## config.mk

```make
export PLATFORM = ihp-sg13g2
export DESIGN_NAME = truth_table_scanner
export DESIGN_NICKNAME = d
export VERILOG_FILES = /design/src/rtl/truth_scan_pkg.sv /design/src/rtl/scan_hold_timer.sv /design/src/rtl/truth_table_scanner.sv
export SDC_FILE = /design/constraint.sdc
export NUM_CORES = 1
export LEC_CHECK = 0
export ABC_AREA = 1
export BUFFER_PORTS_ARGS = -buffer_cell sg13g2_buf_2
export CAP_MARGIN = 30
export CELL_PAD_IN_SITES_DETAIL_PLACEMENT = 1
export CELL_PAD_IN_SITES_GLOBAL_PLACEMENT = 2
export CORE_UTILIZATION = 31
export CTS_CLUSTER_SIZE = 6
export DETAILED_ROUTE_END_ITERATION = 16
export GPL_TIMING_DRIVEN = 0
export PLACE_DENSITY_LB_ADDON = 0.1
export REMOVE_ABC_BUFFERS = 1
export SLEW_MARGIN = 20
export SYNTH_ARGS = -nofsm -noshare
export SYNTH_HDL_FRONTEND = slang
export SYNTH_HIERARCHICAL = 1
export SYNTH_SLANG_ARGS = --single-unit
```

## constraint.sdc

```tcl
create_clock -name clk -period 1.8 [get_ports clk]
set_input_delay 0.18 -clock clk [delete_from_list [all_inputs] [get_ports clk]]
set_output_delay 0.18 -clock clk [all_outputs]
set_load 0.01 [all_outputs]
```

## src/rtl/truth_scan_pkg.sv

```systemverilog
// Purpose: shared state encoding and sizing helper for the truth-table scanner.
// Latency: n/a (types and constant functions only).
// Backpressure: n/a.
package truth_scan_pkg;

  typedef enum logic [1:0] {
    ST_IDLE  = 2'd0,
    ST_DRIVE = 2'd1,
    ST_DONE  = 2'd2
  } scan_state_e;

  // Hold counter width: max(1, clog2(hold)); a 1- or 2-cycle hold still needs one bit.
  function automatic int hold_cnt_w(input int hold);
    return (hold <= 2) ? 1 : $clog2(hold);
  endfunction

endpackage

```

## src/rtl/scan_hold_timer.sv

```systemverilog
// Purpose: per-code hold down-counter; expire is high on the last hold cycle.
// Latency: load takes effect on the next edge; expire is decoded from the count register.
// Backpressure: none; counts every cycle while run is high, reloads itself on expiry.
module scan_hold_timer
  import truth_scan_pkg::*;
#(
  parameter int HOLD_CYCLES = 1
) (
  input  logic clk,
  input  logic rst_n,
  input  logic load,
  input  logic run,
  output logic expire
);

  localparam int CW = hold_cnt_w(HOLD_CYCLES);
  localparam logic [CW-1:0] RELOAD = CW'(HOLD_CYCLES - 1);
  localparam logic [CW-1:0] ONE    = CW'(1);

  logic [CW-1:0] r_count;

  // Count down to zero, then reload so consecutive codes get equal hold time.
  always_ff @(posedge clk or negedge rst_n) begin
    if (!rst_n) begin
      r_count <= '0;
    end else if (load) begin
      r_count <= RELOAD;
    end else if (run) begin
      if (expire) r_count <= RELOAD;
      else        r_count <= r_count - ONE;
    end
  end

  assign expire = (r_count == '0);

endmodule

```

## src/rtl/truth_table_scanner.sv

```systemverilog
// Purpose: sweeps every input code onto a combinational gate and captures its truth table.
// Latency: start to done is 2^WIDTH*HOLD_CYCLES+1 cycles; all outputs come straight from registers.
// Backpressure: none; start is ignored unless idle, abort only acts while driving.
// Optional: define TRUTH_SCAN_COMPARE_EN to build the expected-table register and pass flag.
module truth_table_scanner
  import truth_scan_pkg::*;
#(
  parameter int WIDTH       = 3,
  parameter int HOLD_CYCLES = 1
) (
  input  logic                  clk,
  input  logic                  rst_n,
  input  logic                  start,
  input  logic                  abort,
  input  logic                  f,
  input  logic [2**WIDTH-1:0]   expected,
  output logic [WIDTH-1:0]      abc,
  output logic [2**WIDTH-1:0]   table_q,
  output logic                  busy,
  output logic                  done,
  output logic                  pass
);

  localparam int              N    = 2**WIDTH;
  localparam logic [WIDTH-1:0] LAST = {WIDTH{1'b1}};

  scan_state_e      r_state;
  scan_state_e      w_next_state;
  logic [WIDTH-1:0] r_abc;
  logic [N-1:0]     r_table;
  logic [N-1:0]     w_table_cap;
  logic             w_expire;
  logic             w_accept;
  logic             w_capture;
  logic             w_abort;
  logic             w_end;
  logic             w_driving;

  assign w_driving = (r_state == ST_DRIVE);

  scan_hold_timer #(
    .HOLD_CYCLES (HOLD_CYCLES)
  ) u_hold (
    .clk    (clk),
    .rst_n  (rst_n),
    .load   (w_accept),
    .run    (w_driving),
    .expire (w_expire)
  );

  // State register.
  always_ff @(posedge clk or negedge rst_n) begin
    if (!rst_n) r_state <= ST_IDLE;
    else        r_state <= w_next_state;
  end

  // Next-state and sweep control; abort beats the terminal capture so no done/pass follows.
  always_comb begin
    w_next_state = r_state;
    w_accept     = 1'b0;
    w_capture    = 1'b0;
    w_abort      = 1'b0;
    w_end        = 1'b0;
    case (r_state)
      ST_IDLE: begin
        if (start) begin
          w_accept     = 1'b1;
          w_next_state = ST_DRIVE;
        end
      end
      ST_DRIVE: begin
        w_capture = w_expire;
        if (abort) begin
          w_abort      = 1'b1;
          w_next_state = ST_IDLE;
        end else if (w_expire && (r_abc == LAST)) begin
          w_end        = 1'b1;
          w_next_state = ST_DONE;
        end
      end
      ST_DONE: w_next_state = ST_IDLE;
      default: w_next_state = ST_IDLE;
    endcase
  end

  // Table as it will look after this edge; shared by the table register and the compare.
  always_comb begin
    w_table_cap = r_table;
    if (w_capture) w_table_cap[r_abc] = f;
  end

  // Code driver and table capture.
  always_ff @(posedge clk or negedge rst_n) begin
    if (!rst_n) begin
      r_abc   <= '0;
      r_table <= '0;
    end else if (w_accept) begin
      r_abc   <= '0;
      r_table <= '0;
    end else if (w_driving) begin
      r_table <= w_table_cap;
      if (w_abort)
        r_abc <= '0;
      else if (w_capture)
        r_abc <= (r_abc == LAST) ? '0 : r_abc + WIDTH'(1);
    end
  end

`ifdef TRUTH_SCAN_COMPARE_EN
  logic [N-1:0] r_expected;
  logic         r_pass;

  // Latch the reference on start; judge the completed table on the last capture edge.
  always_ff @(posedge clk or negedge rst_n) begin
    if (!rst_n) begin
      r_expected <= '0;
      r_pass     <= 1'b0;
    end else if (w_accept) begin
      r_expected <= expected;
      r_pass     <= 1'b0;
    end else if (w_end) begin
      r_pass     <= (w_table_cap == r_expected);
    end
  end

  assign pass = r_pass;
`else
  logic w_unused_expected;
  assign w_unused_expected = ^expected;
  assign pass = 1'b0;
`endif

  assign abc     = r_abc;
  assign table_q = r_table;
  assign busy    = w_driving;
  assign done    = (r_state == ST_DONE);

endmodule
```

## ihp-sg13g2_excerpts/config.mk

```make
# Excerpt of ihp-sg13g2/config.mk
# A value set with ?= is a default, which the design's own settings replace.
export DONT_USE_CELLS += \
sg13g2_lgcp_1 \
sg13g2_sighold \
sg13g2_slgcp_1 \
sg13g2_dfrbp_2
export CORE_MARGIN ?= 17.5
export PLACE_DENSITY ?= 0.65
export MIN_ROUTING_LAYER    ?= Metal2
export MAX_ROUTING_LAYER    ?= Metal5
```

## ihp-sg13g2_excerpts/tech.lef

```lef
# Excerpt of ihp-sg13g2/lef/sg13g2_tech.lef
LAYER Metal1
  TYPE ROUTING ;
  DIRECTION HORIZONTAL ;
  PITCH 0.42 ;
  WIDTH 0.16 ;
END Metal1
LAYER Metal2
  TYPE ROUTING ;
  DIRECTION VERTICAL ;
  PITCH 0.48 ;
  WIDTH 0.20 ;
END Metal2
LAYER Metal3
  TYPE ROUTING ;
  DIRECTION HORIZONTAL ;
  PITCH 0.42 ;
  WIDTH 0.20 ;
END Metal3
LAYER Metal4
  TYPE ROUTING ;
  DIRECTION VERTICAL ;
  PITCH 0.48 ;
  WIDTH 0.20 ;
END Metal4
LAYER Metal5
  TYPE ROUTING ;
  DIRECTION HORIZONTAL ;
  PITCH 0.42 ;
  WIDTH 0.20 ;
END Metal5
# Excerpt of ihp-sg13g2/lef/sg13g2_stdcell.lef
SITE CoreSite
  CLASS CORE ;
  SIZE 0.48 BY 3.78 ;
END CoreSite
```

## ihp-sg13g2_excerpts/setRC.tcl

```tcl
# Excerpt of ihp-sg13g2/setRC.tcl
# kohm/um and pF/um, for estimates until the routed wires are extracted.
set_layer_rc -layer Metal2 -resistance 2.53519E-03 -capacitance 1.69121E-04
set_layer_rc -layer Metal3 -resistance 1.54329E-03 -capacitance 1.82832E-04
set_layer_rc -layer Metal4 -resistance 6.31424E-04 -capacitance 1.66454E-04
set_layer_rc -layer Metal5 -resistance 6.84051E-04 -capacitance 8.57431E-05
set_wire_rc -signal -resistance 2.07259E-03 -capacitance 1.73072E-04
set_wire_rc -clock -resistance 2.48603E-03 -capacitance 1.44812E-04
```

## ihp-sg13g2_excerpts/cells.lib

```liberty
/* Excerpt of the cell library that the flow read, with its values unchanged. It holds, for a
   selection of cell families, the type with the most instances after synthesis (run 1). Some cells
   of the worst setup path after layout (run 1) are included. Some of that path's arcs have their
   delay table, with only the index points near the path's slews and loads. Where several tables fit
   an arc's edges, the slowest sets its delay; tables that set no delay on this path are left out.
   The other tables are samples, cut to their first index points. Everything else is left out. */
/* ihp-sg13g2/lib/sg13g2_stdcell_typ_1p20V_25C.lib */
library (sg13g2_stdcell_typ_1p20V_25C) {
  delay_model : table_lookup;
  capacitive_load_unit (1,pf);
  leakage_power_unit : "1pW";
  time_unit : "1ns";
  voltage_unit : "1V";
  nom_temperature : 25;
  nom_voltage : 1.2;
  operating_conditions (sg13g2_stdcell_typ_1p20V_25C) {
    process : 1;
    temperature : 25;
    voltage : 1.2;
  }
  lu_table_template (TIMING_DELAY_7x7ds1) {
    variable_1 : input_net_transition;
    variable_2 : total_output_net_capacitance;
  }
  power_lut_template (passive_POWER_7x1ds1) {
    variable_1 : input_transition_time;
  }
  cell (sg13g2_a21oi_1) {
    area : 9.072;
    pin (Y) {
      direction : "output";
      function : "!((A1*A2)+B1)";
      timing () {
        related_pin : "B1";
        timing_sense : negative_unate;
        timing_type : combinational;
        when : "(A1 * !A2)";
        cell_fall (TIMING_DELAY_7x7ds1) {
          index_1 ("0.0186, 0.0966");
          index_2 ("0.001, 0.0234");
          values ( \
            "0.0222611, 0.0743531", \
            "0.0440485, 0.120523" \
          );
        }
      }
    }
    pin (A1) {
      direction : "input";
      capacitance : 0.00301392;
    }
    pin (A2) {
      direction : "input";
      capacitance : 0.00304949;
    }
    pin (B1) {
      direction : "input";
      capacitance : 0.00287829;
    }
  }
  cell (sg13g2_buf_1) {
    area : 7.2576;
    pin (X) {
      direction : "output";
      function : "A";
      timing () {
        related_pin : "A";
        timing_sense : positive_unate;
        timing_type : combinational;
        cell_rise (TIMING_DELAY_7x7ds1) {
          index_1 ("0.0186, 0.0966");
          index_2 ("0.0234, 0.039, 0.0648");
          values ( \
            "0.115315, 0.158891, 0.230819", \
            "0.149228, 0.192875, 0.26469" \
          );
        }
      }
    }
    pin (A) {
      direction : "input";
      capacitance : 0.00226339;
    }
  }
  cell (sg13g2_dfrbpq_1) {
    area : 48.9888;
    cell_leakage_power : 510.516;
    pin (Q) {
      direction : "output";
      function : "IQ";
      timing () {
        related_pin : "CLK";
        timing_sense : non_unate;
        timing_type : rising_edge;
        cell_rise (TIMING_DELAY_7x7ds1) {
          index_1 ("0.0186, 0.0966");
          index_2 ("0.0234, 0.039");
          values ( \
            "0.221556, 0.264872", \
            "0.259702, 0.303134" \
          );
        }
      }
    }
    pin (CLK) {
      direction : "input";
      capacitance : 0.00276968;
      internal_power () {
        rise_power (passive_POWER_7x1ds1) {
          index_1 ("0.0186, 0.0966, 0.174");
          values ( \
            "0.0110468, 0.0106605, 0.0106869" \
          );
        }
      }
    }
    pin (D) {
      direction : "input";
      capacitance : 0.00141962;
    }
    pin (RESET_B) {
      direction : "input";
      capacitance : 0.00508666;
    }
    ff (IQ,IQN) {
      clear : "RESET_B'";
      clocked_on : "CLK";
      next_state : "D";
    }
  }
  cell (sg13g2_nand2_1) {
    area : 7.2576;
    cell_leakage_power : 81.2456;
    pin (Y) {
      direction : "output";
      function : "!(A*B)";
      timing () {
        related_pin : "A";
        timing_sense : negative_unate;
        timing_type : combinational;
        cell_fall (TIMING_DELAY_7x7ds1) {
          index_1 ("0.0186, 0.0966, 0.174");
          index_2 ("0.001, 0.0234");
          values ( \
            "0.0301493, 0.124142", \
            "0.0529312, 0.165599", \
            "0.0657727, 0.201198" \
          );
        }
      }
    }
    pin (A) {
      direction : "input";
      capacitance : 0.00288593;
    }
    pin (B) {
      direction : "input";
      capacitance : 0.00297812;
    }
  }
  cell (sg13g2_nand2_2) {
    area : 10.8864;
    pin (Y) {
      direction : "output";
      function : "!(A*B)";
      timing () {
        related_pin : "B";
        timing_sense : negative_unate;
        timing_type : combinational;
        cell_fall (TIMING_DELAY_7x7ds1) {
          index_1 ("0.0966, 0.174");
          index_2 ("0.001, 0.0468");
          values ( \
            "0.0573555, 0.170153", \
            "0.0707263, 0.201703" \
          );
        }
      }
    }
    pin (A) {
      direction : "input";
      capacitance : 0.00559162;
    }
    pin (B) {
      direction : "input";
      capacitance : 0.00571313;
    }
  }
  cell (sg13g2_nor2_1) {
    area : 7.2576;
    cell_leakage_power : 82.9235;
    pin (Y) {
      direction : "output";
      function : "!(A+B)";
      timing () {
        related_pin : "B";
        timing_sense : negative_unate;
        timing_type : combinational;
        cell_rise (TIMING_DELAY_7x7ds1) {
          index_1 ("0.0186, 0.0966");
          index_2 ("0.001, 0.0234");
          values ( \
            "0.0354437, 0.167884", \
            "0.0583183, 0.203188" \
          );
        }
      }
    }
    pin (A) {
      direction : "input";
      capacitance : 0.00304068;
    }
    pin (B) {
      direction : "input";
      capacitance : 0.00291906;
    }
  }
  cell (sg13g2_nor2_2) {
    area : 10.8864;
    pin (Y) {
      direction : "output";
      function : "!(A+B)";
      timing () {
        related_pin : "B";
        timing_sense : negative_unate;
        timing_type : combinational;
        cell_rise (TIMING_DELAY_7x7ds1) {
          index_1 ("0.0186, 0.0966");
          index_2 ("0.001, 0.0234, 0.039");
          values ( \
            "0.0310609, 0.0993172, 0.144975", \
            "0.0515849, 0.133242, 0.179925" \
          );
        }
      }
    }
    pin (A) {
      direction : "input";
      capacitance : 0.00580332;
    }
    pin (B) {
      direction : "input";
      capacitance : 0.00560432;
    }
  }
}
```

# Cells and area after synthesis (run 1), for the excerpt's cell types
# synth_cell_usage
cell,n,area_um2
nor2_1,23,166.9
nand2_1,21,152.4
dfrbpq_1,13,636.9
a21oi_1,10,90.7
nand2_2,2,21.8
buf_1,2,14.5
nor2_2,1,10.9
types not in the excerpt (10),23,179.6
all cells,95,1273.7

# Worst setup path after layout (run 1), arc by arc
# Loads are pin plus wire capacitance. Wire resistance can move a delay away from a plain table lookup.
# layout_path_start
path_kind,flip-flop to flip-flop
launch_clock_arrival_ns,0.1827
# layout_arcs
cell,pins,edges,input_wire_delay_ns,input_transition_ns,output_load_pF,cell_delay_ns
dfrbpq_1,CLK -> Q,rise -> rise,0.0000,0.0893,0.0247,0.2597
nand2_2,B -> Y,rise -> fall,0.0003,0.1064,0.0143,0.0924
nor2_2,B -> Y,fall -> rise,0.0002,0.0604,0.0091,0.0692
buf_1,A -> X,rise -> rise,0.0001,0.0597,0.0364,0.1694
nand2_1,A -> Y,rise -> fall,0.0006,0.1540,0.0085,0.1056
nor2_1,B -> Y,fall -> rise,0.0001,0.0797,0.0044,0.0749
a21oi_1,B1 -> Y,rise -> fall,0.0000,0.0640,0.0025,0.0394
# layout_capture
t_arrival_ns,0.9944
required_time_ns,1.8691
path_slack_ns,0.8747

==> results of run 1 <==
[per-stage QoR]
step | util, % | instances
after floorplan | - | 93
after global placement | 36.6 | 110
after detailed placement | 37.2 | 113
after CTS | 38.0 | 117
after global routing | 38.0 | 117
final | 38.0 | 117
[worst max-delay path, delay by kind of cell (launching register included)]
kind            cells  cell delay, ns
compound gates      1            0.04
buf+inv             1            0.17
flops               1            0.26
simple gates        4            0.34
[final cells by class]
cell class | count | share of cell area, %
inverters | 12 | 4.94
tie cells | 2 | 0.989
repair buffers | 20 | 12.0
clock buffers | 3 | 1.85
multi-input cells | 66 | 36.5
clock inverters | 1 | 0.371
flip-flops and latches | 13 | 43.4
[sequential cells by signal, indices dropped and copies added, names as in the netlist]
register and cells:
r_state 2, table_q 8, abc 3
[cells in the final DEF, fill, tap and decap left out, types with 2 or more instances in the layout]
| master | netlist | final |
|---|---|---|
| nand2_1 | 21 | 21 |
| dfrbpq_1 | 13 | 13 |
| a21oi_1 | 10 | 10 |
| inv_1 | 10 | 11 |
| nand2_2 | 2 | 2 |
| buf_1 | 2 | 3 |
| nor2_1 | 23 | 23 |
| nor2b_1 | 4 | 4 |
| buf_2 | 0 | 20 |
| nand3_1 | 2 | 2 |
[metal layers]
metal   share of wire [%]  wire [um]  up-vias
Metal5                  0          0        -
Metal4                  0          0        0
Metal3                 47       1220        0
Metal2                 53       1370      278
Metal1                  -          -      339
[how the worst max path moves through the flow]
stage                 end        from  cells past startpoint  slack [ns]
5_1_grt        table_q[2]  r_state[0]                      6        0.75
3_3_place_gp   table_q[7]      abc[1]                      7        0.96
6_report       table_q[6]  r_state[0]                      6        0.87
4_1_cts            abc[1]  r_state[0]                      5        0.86
2_1_floorplan  table_q[7]      abc[0]                      7        1.04
3_5_place_dp       abc[1]  r_state[0]                      5        0.89
[power breakdown]
part / internal, uW / switching, uW
clock: 35.5 / 67.2
combinational: 32.0 / 49.8
sequential: 414 / 11.8
total: 481 / 129
[cell families (layout without fill, tap and decap cells)]
group                  Yosys count  count (layout)  share of synthesized area, %
other                            2               2                          1.14
and+or+nand+nor                 55              55                          34.2
buffers and inverters           14              36                          6.84
AOI/OAI and AO/OA               11              11                          7.83
DFF                             13              13                          50.0
==> results by group, run 1 <==
Critical path
  • Slowest-stage cell, CP: dfrbpq_1
  • Worst Setup End Kind: register
  • RR Startpoint: r_state[0]
  • R2r setup slk: 0.87 ns
  • Crit-path max FO: 8
  • CP arrival: 0.99 ns
  • Worst reg-to-reg path cell count: 6
  • RR Endpoint: table_q[6]
  • CP Launch Type: register
  • Crit path cell chain: nand2_2 -> nor2_2 -> buf_1 -> nand2_1 -> nor2_1 -> a21oi_1
  • CP max stage delay: approximately 0.26 ns
  • WS Path Type: reg2reg
  • Critical Path RT: between 1.5 and 2 ns

Logic synthesis
  • Post-synth top cells: 23 x nor2_1, 21 x nand2_1, 13 x dfrbpq_1
  • Synth top area share: approximately 50%
  • Post-synthesis average cell area: between 10 and 15 um^2
  • Most used flip-flop cell after synthesis: dfrbpq_1
  • Synth Instances: 95
  • Syn. warnings: 4
  • Yosys reg bits: 13
  • Post-Syn Area: 1270 um^2
  • Count leader, synth: nor2_1
  • Seq/Total Area, Yosys: ~50%
  • Yosys cell types: 17
  • Largest cells by area after synthesis: dfrbpq_1 50%, nor2_1 13%, nand2_1 12%
  • Area leader, netlist: dfrbpq_1

Die
  • Die height: around 100 um
  • Tap cells: 0
  • Die Area: a little under 10000 um^2
  • Die width: around 99 um
  • Initial Utilization: about a third
  • Core region area: just under 4000 um^2
  • Top Ports: 27
  • Site Rows: 16

Global route
  • Metal2 usage: approximately a tenth
  • Initial antenna violation count: 0
  • Gr usage total: around 4.2%
  • Metal4 Track Usage GR: 0%
  • Global-route wire length before repair: 4310 um
  • Vias in the first global route: 707
  • Metal3 Usage GRT: under 10%
  • Busiest grt layer: Metal2
  • Total grt overflow: 0
  • Pin count of the biggest net entering global routing: 9

Job
  • Maxcap violations: 0

Place
  • Setup slack at placement: 0.894 ns
  • Routability congestion estimate: between 0.4 and 0.5
  • Placement-stage cell area: roughly 1400 um^2
  • Detailed Place HPWL: approximately 2000 um
  • IO Port Bufs: 17

Timing
  • Min Clock Period, post-route: 0.925 ns
  • Final worst-path cycle share: 51.4%
  • Worst-Margin Slew: around 0.28 ns
  • Max-fanout violation count: 0
  • Slew headroom: between 80% and 90%
  • Fmax: roughly 1.1 GHz
  • Post-layout worst setup margin: 0.875 ns
  • Pins Over Slew Limit: 0
  • Post-Route Hold Slack: ~0.11 ns
  • Clk_skew: approximately 0.008 ns
  • Sum Neg Setup Slack: 0 ns
  • Hold Vio Cnt, Final: 0
  • RSZ-0062 raised after global routing: no
  • Count of final setup violators: 0

Power and ir drop
  • P_leak: between 0.1 and 0.15 uW
  • Total chip power: between 600 and 700 uW
  • P per Cell Area: between 400 and 500 nW/um^2
  • VDD IR max: about 2.3 mV

Detailed routing
  • Vias per cell: between 5 and 6
  • Residual DRC: 0
  • Wire per inst: 22.1 um
  • Final wirelength: around 2600 um
  • Antenna-violating nets left: 0
  • DRT iter0 DRCs: 24
  • Drt first pass iters: 4
  • Via count: about 620

Clock tree
  • Hold buffers post-CTS: 0
  • CTS tree: built
  • H-tree depth: 1
  • Clock transition at path regs: about 0.09 ns
  • Root Buffer: buf_2
  • Max clock buf depth: 2
  • CTS buffer count: 3
  • Worst-skew pair later-pin latency: roughly 0.18 ns
  • Post-CTS setup buffer count: 0
  • Resized cells post-CTS: 0
  • Clk sink count: 13

Outcome
  • Outcome: completed

Cells and area
  • N_diodes: 0
  • Fillers: 300
  • Post-layout instance area: 1470 um^2
  • Final #Nets: 131
  • Layout cell share with drive strength beyond 1: between 20 and 25%
  • Reg area: approximately 640 um^2
  • Layout area overhead: 15.2%
  • Multi-input logic area: approximately 540 um^2

Worst hold path
  • Worst Hold Path EP: r_state[1]
  • Hold path depth: 2
  • HP Start: abort
  • Type of the worst min-delay path: in2reg
(Power assumes the default switching activity.)
==> run 2, diff against run 1 <==
--- a/config.mk
+++ b/config.mk
@@ -5,7 +5,7 @@
 export SDC_FILE = /design/constraint.sdc
 export NUM_CORES = 1
 export LEC_CHECK = 0
-export ABC_AREA = 1
+export ABC_AREA = 0
 export BUFFER_PORTS_ARGS = -buffer_cell sg13g2_buf_2
 export CAP_MARGIN = 30
 export CELL_PAD_IN_SITES_DETAIL_PLACEMENT = 1
==> constraint.sdc (replaced) <==
create_clock -name clk -period 0.9 [get_ports clk]
set_input_delay 0.09 -clock clk [delete_from_list [all_inputs] [get_ports clk]]
set_output_delay 0.09 -clock clk [all_outputs]
set_load 0.01 [all_outputs]
==> run 2 against run 1 <==
  * Non-clock buffer count increased by 10
  * First-iteration DRC count increased by 42%
  * Synthesized cell count decreased by 19%
  * Die area rose by 0.74%
  * Routed wire length increased by 12%
  * Via count is 1.5% higher
  * Clock power increased by 98%
  * Sequential share of layout area fell by 5.1 points
  * Count of clock-buffer cells in the layout is the same
  * Synthesized area increased by 1.1%
  * Sequential power up 97%
==> results by group, run 2 <==
Outcome
  • Outcome: completed (unchanged)

Logic synthesis
  • Post-synth top cells: 13 x dfrbpq_1, 12 x a21oi_1, 10 x inv_1 (was 23 x nor2_1, 21 x nand2_1, 13 x dfrbpq_1)
  • Area leader, netlist: dfrbpq_1 (unchanged)
  • Xor/xnor share of the synthesized area: 1.13% (was 0%)
  • Compound-Gate Fraction of Synth Area: 10.6% (was 7.83%)
  • Largest family of logic cells by synthesized area: simple AND/OR/NAND/NOR gates (unchanged)
  • Post-synthesis average cell area: 16.7 um^2 (was 13.4 um^2)
  • Synth Instances: 77 (was 95)
  • Yosys cell types: 23 (was 17)
  • Synth top area share: 49.4% (was 50.0%)
  • Largest cells by area after synthesis: dfrbpq_1 49%, mux2_1 9.9%, a21oi_1 8.5% (was dfrbpq_1 50%, nor2_1 13%, nand2_1 12%)
  • Syn. warnings: 4 (unchanged)
  • Seq/Total Area, Yosys: 49.4% (was 50.0%)
  • Multiplexer area fraction after synthesis: 9.86% (was 0%)
  • Most used flip-flop cell after synthesis: dfrbpq_1 (unchanged)
  • Post-Syn Area: 1290 um^2 (was 1270 um^2)
  • Yosys reg bits: 13 (unchanged)
  • Count leader, synth: dfrbpq_1 (was nor2_1)
  • Simple-gate share of the synthesized area: 20.8% (was 34.2%)

Clock tree
  • Worst-skew pair later-pin latency: 0.19 ns (was 0.18 ns)
  • Clk sink count: 13 (unchanged)
  • Root Buffer: buf_2 (unchanged)
  • Max clock buf depth: 2 (unchanged)
  • H-tree depth: 1 (unchanged)
  • CTS tree: built (unchanged)
  • Clock transition at path regs: 0.08 ns (was 0.09 ns)
  • CTS buffer count: 3 (unchanged)

Timing
  • Min Clock Period, post-route: 0.890 ns (was 0.925 ns)
  • Final worst-path cycle share: 98.9% (was 51.4%)
  • RSZ-0062 raised after global routing: yes (was no)
  • Count of final setup violators: 0 (unchanged)
  • Max-fanout violation count: 0 (unchanged)
  • Pins Over Slew Limit: 0 (unchanged)
  • Sum Neg Setup Slack: 0 ns (unchanged)
  • Clk_skew: 0.00771 ns (was 0.00812 ns)
  • Fmax: 1.12 GHz (was 1.08 GHz)
  • Worst-Margin Slew: 0.241 ns (was 0.276 ns)
  • Slew headroom: 90.4% (was 89.0%)
  • Hold Vio Cnt, Final: 0 (unchanged)
  • Post-Route Hold Slack: 0.0383 ns (was 0.111 ns)

Power and ir drop
  • VDD IR max: 3.72 mV (was 2.29 mV)
  • P_leak: 0.135 uW (was 0.142 uW)
  • P per Cell Area: 784 nW/um^2 (was 416 nW/um^2)

Detailed routing
  • Via count: 626 (was 617)
  • Vias per cell: 5.85 (was 5.27)
  • DRT iter0 DRCs: 34 (was 24)
  • Drt first pass iters: 4 (unchanged)
  • Wire per inst: 27.1 um (was 22.1 um)
  • Residual DRC: 0 (unchanged)
  • Final wirelength: 2900 um (was 2580 um)
  • Antenna-violating nets left: 0 (unchanged)

Global route
  • Vias in the first global route: 706 (was 707)
  • Total grt overflow: 0 (unchanged)
  • Pin count of the biggest net entering global routing: 9 (unchanged)
  • Global-route wire length before repair: 4550 um (was 4310 um)
  • Gr usage total: 4.45% (was 4.24%)
  • Initial antenna violation count: 0 (unchanged)

Die
  • Site Rows: 16 (unchanged)
  • Die Area: 9890 um^2 (was 9820 um^2)
  • Die width: 99.5 um (was 99.1 um)
  • Top Ports: 27 (unchanged)
  • Core region area: 3860 um^2 (unchanged)
  • Tap cells: 0 (unchanged)
  • Initial Utilization: 33.4% (was 33.0%)
  • Die height: 99.5 um (was 99.1 um)

Cells and area
  • Max FFs per register: 8 (unchanged)
  • Multi-input logic area: 591 um^2 (was 535 um^2)
  • Reg area: 642 um^2 (was 637 um^2)
  • Layout cell share with drive strength beyond 1: 39.3% (was 23.1%)
  • End-of-flow core utilization: 43.4% (was 38.0%)
  • Post-layout instance area: 1680 um^2 (was 1470 um^2)
  • Leading cell type in the layout, fill and taps excluded: buf_2 (was nor2_1)
  • Commonest cells after routing, fill and taps aside: 24 x buf_2, 11 x inv_1, 10 x a21oi_1, 10 x dfrbpq_1, 7 x mux2_1 (was 23 x nor2_1, 21 x nand2_1, 20 x buf_2, 13 x dfrbpq_1, 11 x inv_1)
  • Layout area overhead: 30.1% (was 15.2%)
  • Fillers: 276 (was 300)
  • N_diodes: 0 (unchanged)
  • Final #Nets: 121 (was 131)

Job
  • Maxcap violations: 0 (unchanged)

Critical path
  • WS Path Type: reg2reg (unchanged)
  • CP max stage delay: 0.21 ns (was 0.26 ns)
  • Crit path cell chain: nand3b_1 -> buf_4 -> buf_16 -> or3_1 -> mux2_1 (was nand2_2 -> nor2_2 -> buf_1 -> nand2_1 -> nor2_1 -> a21oi_1)
  • CP arrival: 0.96 ns (was 0.99 ns)
  • Slowest-stage cell, CP: dfrbpq_2 (was dfrbpq_1)
  • CP Launch Type: register (unchanged)
  • Top Family by Delay on Critical Path: simple AND/OR/NAND/NOR gates (unchanged)
  • Worst Setup End Kind: register (unchanged)
  • Worst Path Buf+Inv: 2 (was 1)
  • Crit-path max FO: 5 (was 8)
  • Critical Path RT: 0.97 ns (was 1.87 ns)

Place
  • IO Port Bufs: 17 (unchanged)
  • Detailed Place HPWL: 2020 um (was 2030 um)
  • Placement-stage cell area: 1470 um^2 (was 1440 um^2)
  • Routability congestion estimate: 0.478 (was 0.470)

Worst hold path
  • Type of the worst min-delay path: in2reg (unchanged)
-- run 2: cell count changes in the layout (fill, tap and decap cells not counted), sizes merged, moves of 2 or more --
cell	before	now
a21oi	10	12
nor2b	5	2
nand2b	0	4
or3	0	3
buf	23	33
nor4	0	2
nand3b	0	2
nand2	23	2
mux2	0	7
nor2	24	2
nor3	1	5
o21ai	1	3
inv	13	11
-- run 2: kinds of logic after synthesis --
kind of cell           count (synthesis)
other                                  2
AO/OA/AOI/OAI                         15
XOR/XNOR                               1
multiplexers                           7
AND/OR/NAND/NOR                       25
buffers and inverters                 14
flip-flops                            13
-- run 2: worst paths after layout --
check,from,end,slack [ns],depth (start not counted)
worst max register to register,r_state[1],table_q[3],0.01,5
min in group asynchronous,rst_n,r_state[0],0.26,2
max in group asynchronous,rst_n,abc[2],0.53,2
worst min-delay path,abort,r_state[1],0.04,2
worst min register to register,table_q[7],table_q[7],0.36,2
worst max-delay path,r_state[1],table_q[3],0.01,5
-- run 2: report_power, final --
part | internal (uW) | switching [uW] | total [uW]
clock network | 70.9 | 133 | 204
logic | 131 | 138 | 269
registers | 827 | 14.1 | 841
-- run 2: metrics by stage --
step | power [uW] | worst slack (ns) | cells
3_3_place_gp | 1040 | -0.484 | 90
2_1_floorplan | 966 | -0.226 | 73
4_1_cts | 1280 | 0.00433 | 106
6_report | 1310 | 0.00953 | 107
3_5_place_dp | 1060 | -0.288 | 99
5_1_grt | 1360 | -0.0500 | 107
-- run 2: layout make-up --
type	instances	share of cell area [%]
sequential	13	38.3
multi-input combinational	48	35.3
timing repair buffer	30	20.3
inverter	10	3.25
clock buffer	3	1.62
tie	2	0.866
clock inverter	1	0.325
-- run 2: repair_timing --
item / in CTS / in global routing
endpoints found under the setup margin: 11 / 10
pin swaps: 1 / 3
gates resized for setup: 14 / 8
setup buffers: 3 / 1
hold buffers: 0 / 0
-- run 2: metal layers --
| layer | track usage, % | vias to the layer above | wire, um |
|---|---|---|---|
| Metal5 | 0 | - | 0 |
| Metal4 | 0 | 0 | 40 |
| Metal3 | 6.41 | 10 | 1210 |
| Metal2 | 12.1 | 289 | 1640 |
| Metal1 | - | 327 | - |
==> run 3, diff against run 2 <==
--- a/config.mk
+++ b/config.mk
@@ -16,8 +16,6 @@
 export GPL_TIMING_DRIVEN = 0
 export PLACE_DENSITY_LB_ADDON = 0.1
 export REMOVE_ABC_BUFFERS = 1
-export SLEW_MARGIN = 20
 export SYNTH_ARGS = -nofsm -noshare
 export SYNTH_HDL_FRONTEND = slang
-export SYNTH_HIERARCHICAL = 1
 export SYNTH_SLANG_ARGS = --single-unit
==> run 3 against run 2 <==
  * Utilization down 1.8 points
  * Clock power down 7%
  * Highest routed layer unchanged
  * Routed wire length down 3.8%
  * Design area down 5.5%
  * Cell count down 0.93%
  * Die area down 2.1%
  * Via count down 2.9%
  * Sequential cell count unchanged
  * Synthesized cell count down 3.9%
==> results by group, run 3 <==
Outcome
  • Outcome: completed (unchanged)

Clock tree
  • Max clock buf depth: 2 (unchanged)
  • H-tree depth: 1 (unchanged)
  • CTS buffer count: 3 (unchanged)
  • Root Buffer: buf_2 (unchanged)
  • Worst-skew pair later-pin latency: 0.17 ns (was 0.19 ns)
  • Clk sink count: 13 (unchanged)
  • CTS tree: built (unchanged)
  • Hold buffers post-CTS: 0 (unchanged)
  • Clock transition at path regs: 0.08 ns (about the same)

Critical path
  • Slowest-stage cell, CP: dfrbpq_2 (unchanged)
  • CP max stage delay: 0.22 ns (was 0.21 ns)
  • Worst Setup End Kind: register (unchanged)
  • CP Launch Type: register (unchanged)
  • Critical Path RT: 0.97 ns (about the same)
  • Crit-path max FO: 7 (was 5)
  • Crit path cell chain: nand2b_2 -> buf_4 -> nor3_1 -> mux2_1 (was nand3b_1 -> buf_4 -> buf_16 -> or3_1 -> mux2_1)
  • CP arrival: 0.92 ns (was 0.96 ns)
  • RR Startpoint: r_state[1] (unchanged)
  • WS Path Type: reg2reg (unchanged)
  • Setup crit start: r_state[1] (unchanged)

Detailed routing
  • DRT iter0 DRCs: 41 (was 34)
  • Wire per inst: 26.3 um (was 27.1 um)
  • Vias per cell: 5.74 (was 5.85)
  • Metal2 wire length: 1530 um (was 1640 um)
  • Final wirelength: 2790 um (was 2900 um)
  • Routed Metal4 length: 8 um (was 40 um)
  • Residual DRC: 0 (unchanged)
  • Antenna-violating nets left: 0 (unchanged)
  • Via count: 608 (was 626)
  • Routed wl Metal3: 1250 um (was 1210 um)
  • Drt first pass iters: 4 (unchanged)

Worst hold path
  • Type of the worst min-delay path: in2reg (unchanged)
  • HP Start: abort (unchanged)

Cells and area
  • Final #Nets: 120 (was 121)
  • Layout area overhead: 27.1% (was 30.1%)
  • Max FFs per register: 8 (unchanged)
  • Layout Cells excl Fill: 106 (was 107)
  • Commonest cells after routing, fill and taps aside: 21 x buf_2, 10 x inv_1 (was 24 x buf_2, 11 x inv_1, 10 x a21oi_1, 10 x dfrbpq_1, 7 x mux2_1)
  • Post-layout instance area: 1580 um^2 (was 1680 um^2)
  • Leading cell type in the layout, fill and taps excluded: buf_2 (unchanged)
  • N_diodes: 0 (unchanged)
  • Layout cell share with drive strength beyond 1: 37.7% (was 39.3%)

Global route
  • Vias in the first global route: 667 (was 706)
  • Initial antenna violation count: 0 (unchanged)
  • Pin count of the biggest net entering global routing: 9 (unchanged)
  • Total grt overflow: 0 (unchanged)
  • Global-route wire length before repair: 4360 um (was 4550 um)
  • Gr usage total: 4.20% (was 4.45%)

Die
  • Core region area: 3800 um^2 (was 3860 um^2)
  • Top Ports: 27 (unchanged)
  • Tap cells: 0 (unchanged)
  • Die Area: 9680 um^2 (was 9890 um^2)
  • Initial Utilization: 32.8% (was 33.4%)
  • Die width: 98.4 um (was 99.5 um)
  • Die height: 98.4 um (was 99.5 um)
  • Site Rows: 16 (unchanged)

Power and ir drop
  • P per Cell Area: 822 nW/um^2 (was 784 nW/um^2)
  • VDD IR max: 3.33 mV (was 3.72 mV)
  • P_leak: 0.137 uW (was 0.135 uW)

Logic synthesis
  • Largest cells by area after synthesis: dfrbpq_1 51%, mux2_1 12%, a21oi_1 5.8% (was dfrbpq_1 49%, mux2_1 9.9%, a21oi_1 8.5%)
  • Area leader, netlist: dfrbpq_1 (unchanged)
  • Most used flip-flop cell after synthesis: dfrbpq_1 (unchanged)
  • Post-Syn Area: 1250 um^2 (was 1290 um^2)
  • Seq/Total Area, Yosys: 51.1% (was 49.4%)
  • Post-synthesis average cell area: 16.8 um^2 (was 16.7 um^2)
  • Count leader, synth: dfrbpq_1 (unchanged)
  • Syn. warnings: 1 (was 4)
  • Synth top area share: 51.1% (was 49.4%)
  • Yosys cell types: 22 (was 23)
  • Post-synth top cells: 13 x dfrbpq_1, 10 x inv_1, 8 x a21oi_1, 8 x mux2_1, 6 x nand3_1 (was 13 x dfrbpq_1, 12 x a21oi_1, 10 x inv_1)
  • Synth Instances: 74 (was 77)
  • Yosys reg bits: 13 (unchanged)

Timing
  • Max-fanout violation count: 0 (unchanged)
  • Pins Over Slew Limit: 0 (unchanged)
  • Min Clock Period, post-route: 0.850 ns (was 0.890 ns)
  • Clk_skew: 0.00240 ns (was 0.00771 ns)
  • Final worst-path cycle share: 94.5% (was 98.9%)
  • RSZ-0062 raised after global routing: no (was yes)
  • Post-layout worst setup margin: 0.0496 ns (was 0.00953 ns)
  • Slew headroom: 90.4% (about the same)
  • Count of final setup violators: 0 (unchanged)
  • Worst-Margin Slew: 0.241 ns (about the same)
  • Fmax: 1.18 GHz (was 1.12 GHz)
  • Hold Vio Cnt, Final: 0 (unchanged)

Job
  • Maxcap violations: 0 (unchanged)

Place
  • Setup slack at placement: -0.0618 ns (was -0.288 ns)
  • Placement-stage cell area: 1440 um^2 (was 1470 um^2)
  • Routability congestion estimate: 0.455 (was 0.478)
  • Detailed Place HPWL: 2040 um (was 2020 um)
  • Placed cell count: 96 (was 99)
  • IO Port Bufs: 17 (unchanged)
==> run 3: repair_timing <==
item / CTS / global route
setup buffers: 2 / 4
gates resized for setup: 10 / 7
endpoints found under the setup margin: 8 / 11
pin swaps: 0 / 2
==> run 3: worst paths after layout <==
| path | cells past startpoint | endpoint | slack (ns) |
|---|---|---|---|
| worst max-delay path | 4 | table_q[3] | 0.05 |
| worst min-delay path | 2 | r_state[1] | 0.06 |
| worst max register to register | 4 | table_q[3] | 0.05 |
| worst min register to register | 2 | table_q[7] | 0.33 |
| max in group asynchronous | 2 | abc[1] | 0.52 |
| min in group asynchronous | 2 | abc[2] | 0.26 |
==> run 3: kinds of logic after synthesis <==
logic type / share of synthesized area [%]
and+or+nand+nor: 18.1
AOI/OAI and AO/OA: 12.2
DFF: 51.1
buffers and inverters: 6.41
muxes: 11.6
other: 0.582
==> run 3: report_power, final <==
part	internal, uW	total [uW]	switching (uW)
Combinational	116	250	134
Sequential	842	864	21.4
Clock	70.5	189	118
==> run 3: worst max-delay path: cells and delay by family, from the launching register on <==
kind / cells / cell delay, ns
buffers and inverters: 1 / 0.10
AND/OR/NAND/NOR: 2 / 0.24
flip-flops: 1 / 0.22
multiplexers: 1 / 0.18
==> run 3: routing by layer <==
metal   share of wire (%)  global-route usage, %  vias up
Metal1                  -                      -      329
Metal2                 55                   10.6      277
Metal3                 45                   6.66        2
Metal4               0.29                      0        0
Metal5                  0                      0        -
==> run 3: through the flow <==
stage	hold slack [ns]	utilization, %	power (uW)	TNS, ns
floorplan	0.150	-	987	0
global placement	0.243	36.5	1070	-0.0798
detailed placement	0.240	37.8	1090	-0.223
CTS	0.0465	40.2	1290	0
global route	0.0531	41.7	1360	0
finish	0.0642	41.7	1300	0
==> run 3: cell type report <==
| cell class | count | area [um^2] |
|---|---|---|
| Tie cell | 1 | 7.26 |
| Inverter | 11 | 67.1 |
| Multi-Input combinational cell | 47 | 552 |
| Clock buffer | 3 | 27.2 |
| Sequential cell | 13 | 646 |
| Timing Repair Buffer | 30 | 279 |
| Fill cell | 272 | 2220 |
| Clock inverter | 1 | 5.44 |
